<file path="config.mk">
export PLATFORM = asap7
export DESIGN_NAME = mvp_stream_sequencer
export DESIGN_NICKNAME = d
export VERILOG_FILES = /design/src/rtl/mvp_pkg.sv /design/src/rtl/mvp_result_serializer.sv /design/src/rtl/mvp_stream_sequencer.sv
export SDC_FILE = /design/constraint.sdc
export NUM_CORES = 1
export LEC_CHECK = 0
export BUFFER_PORTS_ARGS = -buffer_cell BUFx4_ASAP7_75t_R
export CAP_MARGIN = 15
export CORE_ASPECT_RATIO = 0.6
export CORE_MARGIN = 1
export CORE_UTILIZATION = 25
export CORNER = TC
export DETAILED_ROUTE_END_ITERATION = 7
export GPL_TIMING_DRIVEN = 0
export PLACE_DENSITY = 0.43
export SKIP_CTS_REPAIR_TIMING = 1
export SYNTH_ARGS = -nofsm -noshare
export SYNTH_HDL_FRONTEND = slang
export SYNTH_SLANG_ARGS = --single-unit
</file>
<file path="constraint.sdc">
# times in ps, capacitances in fF
create_clock -name clk -period 329 [get_ports clk]
set_input_delay 0 -clock clk [delete_from_list [all_inputs] [get_ports clk]]
set_output_delay 0 -clock clk [all_outputs]
set_load 0.5 [all_outputs]
</file>
<file path="src/rtl/mvp_pkg.sv">
// Shared types for the matrix-vector product stream sequencer.
// Dimension and word width are fixed here; the sequencer supports only DIM = 4.
package mvp_pkg;

  localparam int DIM    = 4;
  localparam int DATA_W = 16;

  typedef logic [DATA_W-1:0] word_t;

  typedef enum logic [1:0] {
    LOAD_MAT,
    LOAD_VEC,
    CAPTURE,
    EMIT
  } state_t;

  // Row-major position of matrix element (r,c) in the flat operand bus.
  function automatic int flat_idx(input int r, input int c);
    return r * DIM + c;
  endfunction

endpackage

</file>
<file path="src/rtl/mvp_result_serializer.sv">
// Registers the four product words on capture, then emits them one per handshake.
// Data is valid 1 cycle after capture; out_data/out_last hold steady while out_ready is low.
module mvp_result_serializer
  import mvp_pkg::*;
(
  input  logic                  clk,
  input  logic                  rst_n,
  input  logic                  capture,
  input  logic [DIM*DATA_W-1:0] prod_flat,
  input  logic                  out_ready,
  output logic [DATA_W-1:0]     out_data,
  output logic                  out_valid,
  output logic                  out_last,
  output logic                  done
);

  localparam int             EW   = $clog2(DIM);
  localparam logic [EW-1:0]  LAST = EW'(DIM - 1);

  word_t         res_q [DIM];
  logic          vld_q;
  logic [EW-1:0] eidx_q;
  logic          fire;

  assign fire = vld_q && out_ready;
  assign done = fire && (eidx_q == LAST);

  always_ff @(posedge clk) begin
    if (!rst_n) begin
      for (int i = 0; i < DIM; i++) res_q[i] <= '0;
      vld_q  <= 1'b0;
      eidx_q <= '0;
    end else if (capture) begin
      for (int i = 0; i < DIM; i++) res_q[i] <= prod_flat[i*DATA_W +: DATA_W];
      vld_q  <= 1'b1;
      eidx_q <= '0;
    end else if (fire) begin
      if (eidx_q == LAST) begin
        vld_q  <= 1'b0;
        eidx_q <= '0;
      end else begin
        eidx_q <= eidx_q + 1'b1;
      end
    end
  end

  assign out_valid = vld_q;
  assign out_data  = res_q[eidx_q];
  assign out_last  = vld_q && (eidx_q == LAST);

endmodule

</file>
<file path="src/rtl/mvp_stream_sequencer.sv">
// Loads matrix/vector operands from a word stream and streams back the four products.
// Last input beat to first result: 2 cycles; input is refused (in_ready=0) during capture and emit.
module mvp_stream_sequencer #(
  parameter int DIM    = 4,
  parameter int DATA_W = 16
) (
  input  logic                      clk,
  input  logic                      rst_n,
  input  logic [DATA_W-1:0]         in_data,
  input  logic                      in_valid,
  output logic                      in_ready,
  input  logic                      in_vec_only,
  output logic [DIM*DIM*DATA_W-1:0] mat_flat,
  output logic [DIM*DATA_W-1:0]     vec_flat,
  input  logic [DIM*DATA_W-1:0]     prod_flat,
  output logic [DATA_W-1:0]         out_data,
  output logic                      out_valid,
  input  logic                      out_ready,
  output logic                      out_last,
  output logic                      busy
);

  import mvp_pkg::*;

  localparam int NM = DIM * DIM;
  localparam int IW = $clog2(NM);
  localparam int VW = $clog2(DIM);
  localparam logic [IW-1:0] MAT_LAST = IW'(NM - 1);
  localparam logic [IW-1:0] VEC_LAST = IW'(DIM - 1);

  state_t            state_q, state_d;
  logic [IW-1:0]     idx_q, idx_d;
  logic [DATA_W-1:0] mat_q [NM];
  logic [DATA_W-1:0] vec_q [DIM];
  logic              acc;
  logic              mat_we;
  logic              vec_we;
  logic [VW-1:0]     vec_sel;
  logic              capture;
  logic              emit_done;

  assign in_ready = (state_q == LOAD_MAT) || (state_q == LOAD_VEC);
  assign acc      = in_valid && in_ready;
  // Idle means waiting for the first beat of a frame; anything else is mid-frame.
  assign busy     = (state_q != LOAD_MAT) || (idx_q != '0);

  always_comb begin
    state_d = state_q;
    idx_d   = idx_q;
    mat_we  = 1'b0;
    vec_we  = 1'b0;
    vec_sel = idx_q[VW-1:0];
    capture = 1'b0;
    case (state_q)
      LOAD_MAT: begin
        if (acc) begin
          if ((idx_q == '0) && in_vec_only) begin
            vec_we  = 1'b1;
            vec_sel = '0;
            state_d = LOAD_VEC;
            idx_d   = IW'(1);
          end else begin
            mat_we = 1'b1;
            if (idx_q == MAT_LAST) begin
              state_d = LOAD_VEC;
              idx_d   = '0;
            end else begin
              idx_d = idx_q + 1'b1;
            end
          end
        end
      end
      LOAD_VEC: begin
        if (acc) begin
          vec_we = 1'b1;
          if (idx_q == VEC_LAST) begin
            state_d = CAPTURE;
            idx_d   = '0;
          end else begin
            idx_d = idx_q + 1'b1;
          end
        end
      end
      CAPTURE: begin
        capture = 1'b1;
        state_d = EMIT;
        idx_d   = '0;
      end
      EMIT: begin
        if (emit_done) begin
          state_d = LOAD_MAT;
          idx_d   = '0;
        end
      end
      default: begin
        state_d = LOAD_MAT;
        idx_d   = '0;
      end
    endcase
  end

  always_ff @(posedge clk) begin
    if (!rst_n) begin
      state_q <= LOAD_MAT;
      idx_q   <= '0;
      for (int i = 0; i < NM; i++) mat_q[i] <= '0;
      for (int i = 0; i < DIM; i++) vec_q[i] <= '0;
    end else begin
      state_q <= state_d;
      idx_q   <= idx_d;
      if (mat_we) mat_q[idx_q] <= in_data;
      if (vec_we) vec_q[vec_sel] <= in_data;
    end
  end

  for (genvar r = 0; r < DIM; r++) begin : g_row
    for (genvar c = 0; c < DIM; c++) begin : g_col
      localparam int K = flat_idx(r, c);
      assign mat_flat[K*DATA_W +: DATA_W] = mat_q[K];
    end
    assign vec_flat[r*DATA_W +: DATA_W] = vec_q[r];
  end

  mvp_result_serializer u_ser (
    .clk       (clk),
    .rst_n     (rst_n),
    .capture   (capture),
    .prod_flat (prod_flat),
    .out_ready (out_ready),
    .out_data  (out_data),
    .out_valid (out_valid),
    .out_last  (out_last),
    .done      (emit_done)
  );

endmodule

</file>
==> results of run 1 <==
## power groups by stage
stage | clock (mW) | combinational, mW | sequential, mW
2_1_floorplan | 0 | 0.0865 | 1.49
3_3_place_gp | 0 | 0.163 | 1.50
3_5_place_dp | 0 | 0.163 | 1.50
4_1_cts | 1.10 | 0.164 | 1.45
5_1_grt | 1.14 | 0.253 | 1.44
6_report | 1.08 | 0.241 | 1.44
## logic make-up after synthesis
| kind of cell | Yosys count | synth area share |
|---|---|---|
| compound gates | 452 | 0.1955 |
| xor+xnor | 2 | 0.001417 |
| buf+inv | 538 | 0.1271 |
| flops | 395 | 0.5088 |
| simple gates | 414 | 0.1671 |
## cell usage after synthesis, types with 5 or more instances
master    instances  area share
INVx1           397       0.077
DFFHQNx1        395        0.51
AND3x1          312        0.12
AO21x1          311        0.12
BUFx2           105       0.034
AO22x1           80       0.046
AO21x2           30       0.014
BUFx3            22      0.0085
AND2x2           21      0.0081
NOR2x1           21      0.0081
NAND2x1          19      0.0073
OA211x2          19      0.0098
NAND2x2          11      0.0071
BUFx6f            9      0.0058
OA21x2            8      0.0036
AND4x1            6      0.0027
AND5x1            5      0.0026
OR3x1             5      0.0019
## routing by layer
layer	vias up	GRT usage	routed length [um]
M4	398	0.02424	583
M6	0	0	0
M3	1256	0.1665	3818
M2	10800	0.2074	3383
M5	0	0.02619	339
M1	7480	-	-
M7	-	0	0
## cell type report
| type | count | share of cell area |
|---|---|---|
| flip-flops and latches | 395 | 0.3672 |
| multi-input cells | 868 | 0.2627 |
| repair buffers | 820 | 0.2285 |
| inverters | 398 | 0.05564 |
| plain buffers | 140 | 0.03686 |
| clock buffers | 34 | 0.02821 |
| well taps | 216 | 0.02008 |
| clock inverters | 3 | 0.0007901 |
## flip-flops by register name, indices dropped and copies added, names as in the netlist, named ones only
name,cells
vec_q,64
mat_q,256
u_ser.out_valid,1
u_ser.eidx_q,2
idx_q,4
u_ser.res_q,64
state_q,2
## worst max path at each step
stage                               to  slack [ps]        from  depth (start not counted)
after floorplan           mat_q[15][5]          59  state_q[0]                          6
after global placement     mat_q[3][8]          17  state_q[0]                          5
after detailed placement   mat_q[3][8]          16  state_q[0]                          5
after CTS                 out_data[11]         -26    register                          5
after global routing       out_data[3]           1    register                          6
final                     mat_q[13][7]          15  state_q[1]                          8
## metrics by stage
stage | total power [mW] | TNS [ps] | std cells
after floorplan | 1.581 | 0 | 1801
after global placement | 1.658 | 0 | 2424
after detailed placement | 1.658 | 0 | 2424
after CTS | 2.706 | -304.8 | 2461
after global routing | 2.829 | 0 | 2874
final | 2.766 | 0 | 2874
## cells in the final DEF, fill, tap and decap left out, drive strengths merged
cell type,n
OR4,3
DFFHQN,395
NOR2,21
AOI21,1
AND4,6
BUF,994
XOR2,1
AO32,1
OR5,2
OAI21,2
XNOR2,1
OA211,19
AO21,341
NAND3,1
AND3,313
AND2,22
INV,401
OR3,8
NAND2,30
OA21,8
OR2,2
AND5,6
AO22,80
## tightest hold or removal path, cell delays in order
cell and delay, ps:
BUFx2 15, BUFx2 19, BUFx2 18, BUFx2 30
AO21x1 28
==> impl_metrics.csv, run 1 <==
group,metric,value,unit
sta,tightestPinTransition,104.7,ps
global_routing,grt_first_pass_wirelength,10.71,mm
sta,fin_crit_sh,0.9553,
sta,rsz0062_at_grt,"no",
detailed_routing,vias_per_cell,6.937,
power_and_ir_drop,p_comb_frac,0.087,
floorplan,die_w,40.85,um
sta,setup_viol,0,
detailed_routing,drc,0,
place,dpl_cell_area,274.2,um2
detailed_routing,firstDrtPassIters,4,
setup_path,end_kind,"register",
clock_tree,cts_tree,"built",
floorplan,coreArea,900.3,um2
floorplan,rows,86,
detailed_routing,vias,19940,
power_and_ir_drop,p_seq_frac,0.522,
power_and_ir_drop,leakage,354.1,nW
clock_tree,h-tree-depth,1,
setup_path,rr_endpoint,"mat_q[13][7]",
sta,min_period,314.3,ps
setup_path,required,409,ps
clock_tree,clockBufferDepth,3,
power_and_ir_drop,power_switching,0.6376,mW
cells_and_area,nFillCells,4358,
detailed_routing,drt_iter0_drc,369,
global_routing,grt_pass1_vias,15900,
global_routing,gr-total-overflow,0,
logic_synthesis,async_flop_share,0,
logic_synthesis,ys_seq_area_frac,0.5088,
setup_path,cp_top_family,"buffers and inverters",
detailed_routing,drt_wl_total,8.125,mm
place,dp_hpwl,5.877,mm
clock_tree,clock_sinks,395,
cells_and_area,final_nets,2730,
clock_tree,cts_made_buffers,22,
setup_path,critPathLaunchType,"register",
setup_path,worstPathArrival,394,ps
sta,fmax,3182,MHz
cells_and_area,postLayoutCoreUtil,0.3484,
global_routing,grt_use_total,0.08684,
hold_path,hp-class,"input pin to register",
global_routing,grt_max_degree,24,
setup_path,r2r_slack,15,ps
power_and_ir_drop,p_int,2.128,mW
floorplan,initial_core_util,0.2514,
sta,timing.hold.ws,0.4162,ps
floorplan,die_y,25.31,um
logic_synthesis,syn_area,226.4,um2
sta,skew,9.766,ps
logic_synthesis,synth_cells,1801,
detailed_routing,wl_per_cell,2.827,um
logic_synthesis,syn_nets,1886,
hold_path,hold_path_depth,5,
floorplan,die_area,0.001034,mm2
logic_synthesis,synth-main-ff-cell,"DFFHQNx1",
sta,finalHoldViolCount,0,
setup_path,cp_slowest_cell,"DFFHQNx1",
setup_path,crit_type,"register to register",
logic_synthesis,syn_area_per_cell,0.1257,um2
hold_path,hold_end,"mat_q[14][3]",
setup_path,cp_max_fo,10,
sta,worst_slack,14.70,ps
logic_synthesis,synth_cell_type_count,33,
floorplan,io_pins,425,
setup_path,reg2reg_depth,8,
place,pre_cts_ws,15.54,ps
hold_path,hp-start,"in_data[3]",
power_and_ir_drop,swShare,0.2305,
cells_and_area,diodes,0,
logic_synthesis,yosys_warnings,1,
power_and_ir_drop,p_clk_frac,0.391,
setup_path,crit_buf_inv,4,
logic_synthesis,ys_seq_elements,395,
power_and_ir_drop,vdd_drop_max,3493,uV
clock_tree,cts.reportedPaths.clkPinSlew,23,ps
setup_path,max_stage_delay,60,ps
power_and_ir_drop,power.density,8818,mW/mm2
sta,drv_slew,0,
job,cap_violations,0,
cells_and_area,finish.instance_area,313.7,um2
clock_tree,cts_root_buf,"BUFx8",
cells_and_area,multi_input_area,82.41,um2
outcome,status,"complete, no violations",
place,gp_congestion,0.5687,
clock_tree,clk_latency,95,ps
detailed_routing,antenna_left,0,
cells_and_area,area_delta_synth_final,38.57,%
sta,max_slew_margin,0.6729,
setup_path,timing.rr.start,"state_q[1]",
setup_path,crit_top_cell,"BUFx6f",
cells_and_area,drive_gt1_frac,0.4142,
setup_path,critical_path.cell_chain,"BUFx6f -> AND3x4 -> AND4x1 -> BUFx6f -> AND2x2 -> BUFx3 -> AO21x1 -> BUFx2",
cells_and_area,seqCellArea,115.2,um2
place,io_buffers,407,
Power figures use the tool's default switching activity.
==> run 2, diff against run 1 <==
- REMOVE_ABC_BUFFERS: not set -> 1
==> run 2 against run 1 <==
Effect of this change:
- non-clock buffer count down 138
- global-route usage down 0.40 points
- register-to-register slack about the same
- critical path depth down 2
- first-iteration DRC count up 3.3%
- fmax down 1.5%
- clock power about the same
- clock skew up 0.66 ps
- clock-buffer cell count up 3
- sequential cell count unchanged
- largest cell class unchanged
==> impl_metrics.csv, run 2 (synthesized netlist as in run 1, its figures left out) <==
group,metric,value,unit
outcome,status,"complete, no violations",
place,gp_congestion,0.5386,
cells_and_area,layout_commonest_cell,"BUFx4",
cells_and_area,final_cells,2741,
cells_and_area,regMostFlops,"mat_q",
clock_tree,clk_latency,97,ps
place,io_buffers,424,
global_routing,grt_pass1_vias,15390,
job,cap_violations,0,
floorplan,coreArea,900.3,um2
global_routing,grt_use_total,0.08284,
clock_tree,cts.reportedPaths.clkPinSlew,20,ps
setup_path,max_stage_delay,67,ps
floorplan,io_pins,425,
detailed_routing,vias,19360,
setup_path,worstPathArrival,319,ps
setup_path,end_kind,"output port",
power_and_ir_drop,leakage,346.4,nW
global_routing,grt_first_pass_wirelength,10.26,mm
detailed_routing,route.m4.wl,674,um
cells_and_area,area_delta_synth_final,35.50,%
cells_and_area,layout_common_cells,"BUFx4, INVx1, DFFHQNx1",
clock_tree,cts_root_buf,"BUFx8",
sta,drv_slew,0,
floorplan,initial_core_util,0.2514,
sta,worst_slack,9.863,ps
sta,skew,10.43,ps
place,pre_cts_ws,-107.6,ps
place,dp_hpwl,4.916,mm
setup_path,cp_max_fo,9,
setup_path,crit_type,"register to output port",
sta,max_slew_margin,0.1566,
hold_path,hold_path_depth,5,
clock_tree,clockBufferDepth,3,
clock_tree,cts_tree,"built",
sta,min_period,319.1,ps
sta,setup_viol,0,
sta,fin_crit_sh,0.9700,
setup_path,critical_path.cell_chain,"BUFx12f -> BUFx8 -> NAND2x1 -> OA211x2 -> AO21x1 -> BUFx4",
cells_and_area,diodes,0,
cells_and_area,largest_reg_flops,256,
detailed_routing,drt_wl_total,7.896,mm
sta,fmax,3133,MHz
detailed_routing,drc,0,
detailed_routing,m2_length,3.354,mm
detailed_routing,drt_iter0_drc,381,
global_routing,grt_max_degree,112,
cells_and_area,final_nets,2594,
clock_tree,cts_made_buffers,23,
power_and_ir_drop,power.density,9073,mW/mm2
cells_and_area,drive_gt1_frac,0.3861,
sta,finalHoldViolCount,0,
cells_and_area,nFillCells,4221,
cells_and_area,reg_top3,"mat_q x256, u_ser.res_q x64, vec_q x64",
place,place_inst,2308,
place,dpl_cell_area,267.0,um2
hold_path,hp-class,"input pin to register",
sta,tightestPinTransition,269.9,ps
setup_path,critPathLaunchType,"register",
detailed_routing,m3WireLength,3.505,mm
cells_and_area,finish.instance_area,306.7,um2
clock_tree,clock_sinks,395,
floorplan,die_area,0.001034,mm2
sta,rsz0062_at_grt,"no",
setup_path,reg2reg_depth,4,
floorplan,die_y,25.31,um
setup_path,required,329,ps
detailed_routing,antenna_left,0,
global_routing,gr-total-overflow,0,
clock_tree,h-tree-depth,1,
sta,fin_setup_tns,0,ps
detailed_routing,vias_per_cell,7.061,
detailed_routing,firstDrtPassIters,4,
power_and_ir_drop,vdd_drop_max,3700,uV
detailed_routing,wl_per_cell,2.881,um
setup_path,cp_slowest_cell,"DFFHQNx2",
floorplan,rows,86,
floorplan,die_w,40.85,um
==> run 2: cell types whose count changed in the layout (fill, tap and decap cells not counted), sizes merged <==
cell     previous run  this run
CKINVDC             0         2
BUF               994       859
OA21                8         9
INV               401       400
==> run 2: layer usage <==
layer | track usage | share of wire | vias up
M7 | 0 | 0 | -
M6 | 0.0007207 | 0.00063 | 0
M5 | 0.02294 | 0.045 | 6
M4 | 0.03804 | 0.085 | 352
M1 | - | - | 7213
M3 | 0.1494 | 0.44 | 1157
M2 | 0.1968 | 0.42 | 10630
==> run 2: worst max-delay path, delay by kind of cell, from the launching register on <==
kind,cells,cell delay [ps]
buf+inv,3,82
compound gates,2,59
flops,1,67
simple gates,1,9
==> run 2: report_power, final <==
group	internal, mW	switching [mW]
Clock	0.578	0.532
Sequential	1.44	0.00513
Combinational	0.118	0.110
Total	2.14	0.647
==> run 2: worst paths after layout <==
| path | startpoint | to | slack [ps] |
|---|---|---|---|
| min reg2reg | u_ser.res_q[3][9] | u_ser.res_q[3][9] | 66 |
| max reg2reg | idx_q[2] | mat_q[7][13] | 14 |
| max | register | out_data[1] | 10 |
| min | in_valid | state_q[1] | 6 |
==> run 2: layout make-up <==
| class | instances | area, um2 | share of cell area |
|---|---|---|---|
| Sequential cell | 395 | 115.2 | 0.3757 |
| Clock buffer | 37 | 9.069 | 0.02957 |
| Multi-Input combinational cell | 869 | 82.60 | 0.2693 |
| Inverter | 398 | 17.47 | 0.05695 |
| Clock inverter | 4 | 0.8748 | 0.002852 |
| Timing Repair Buffer | 822 | 75.17 | 0.2451 |
| Tap cell | 216 | 6.299 | 0.02054 |
==> run 2: per-stage QoR <==
step | hold slack (ps) | util | power, mW
finish | 5.843 | 0.3407 | 2.783
global route | 0.5795 | 0.3407 | 2.850
CTS | -80.73 | 0.3076 | 2.730
detailed placement | 31.64 | 0.2965 | 1.651
global placement | 31.45 | 0.2939 | 1.646
floorplan | 3.090 | - | 1.538
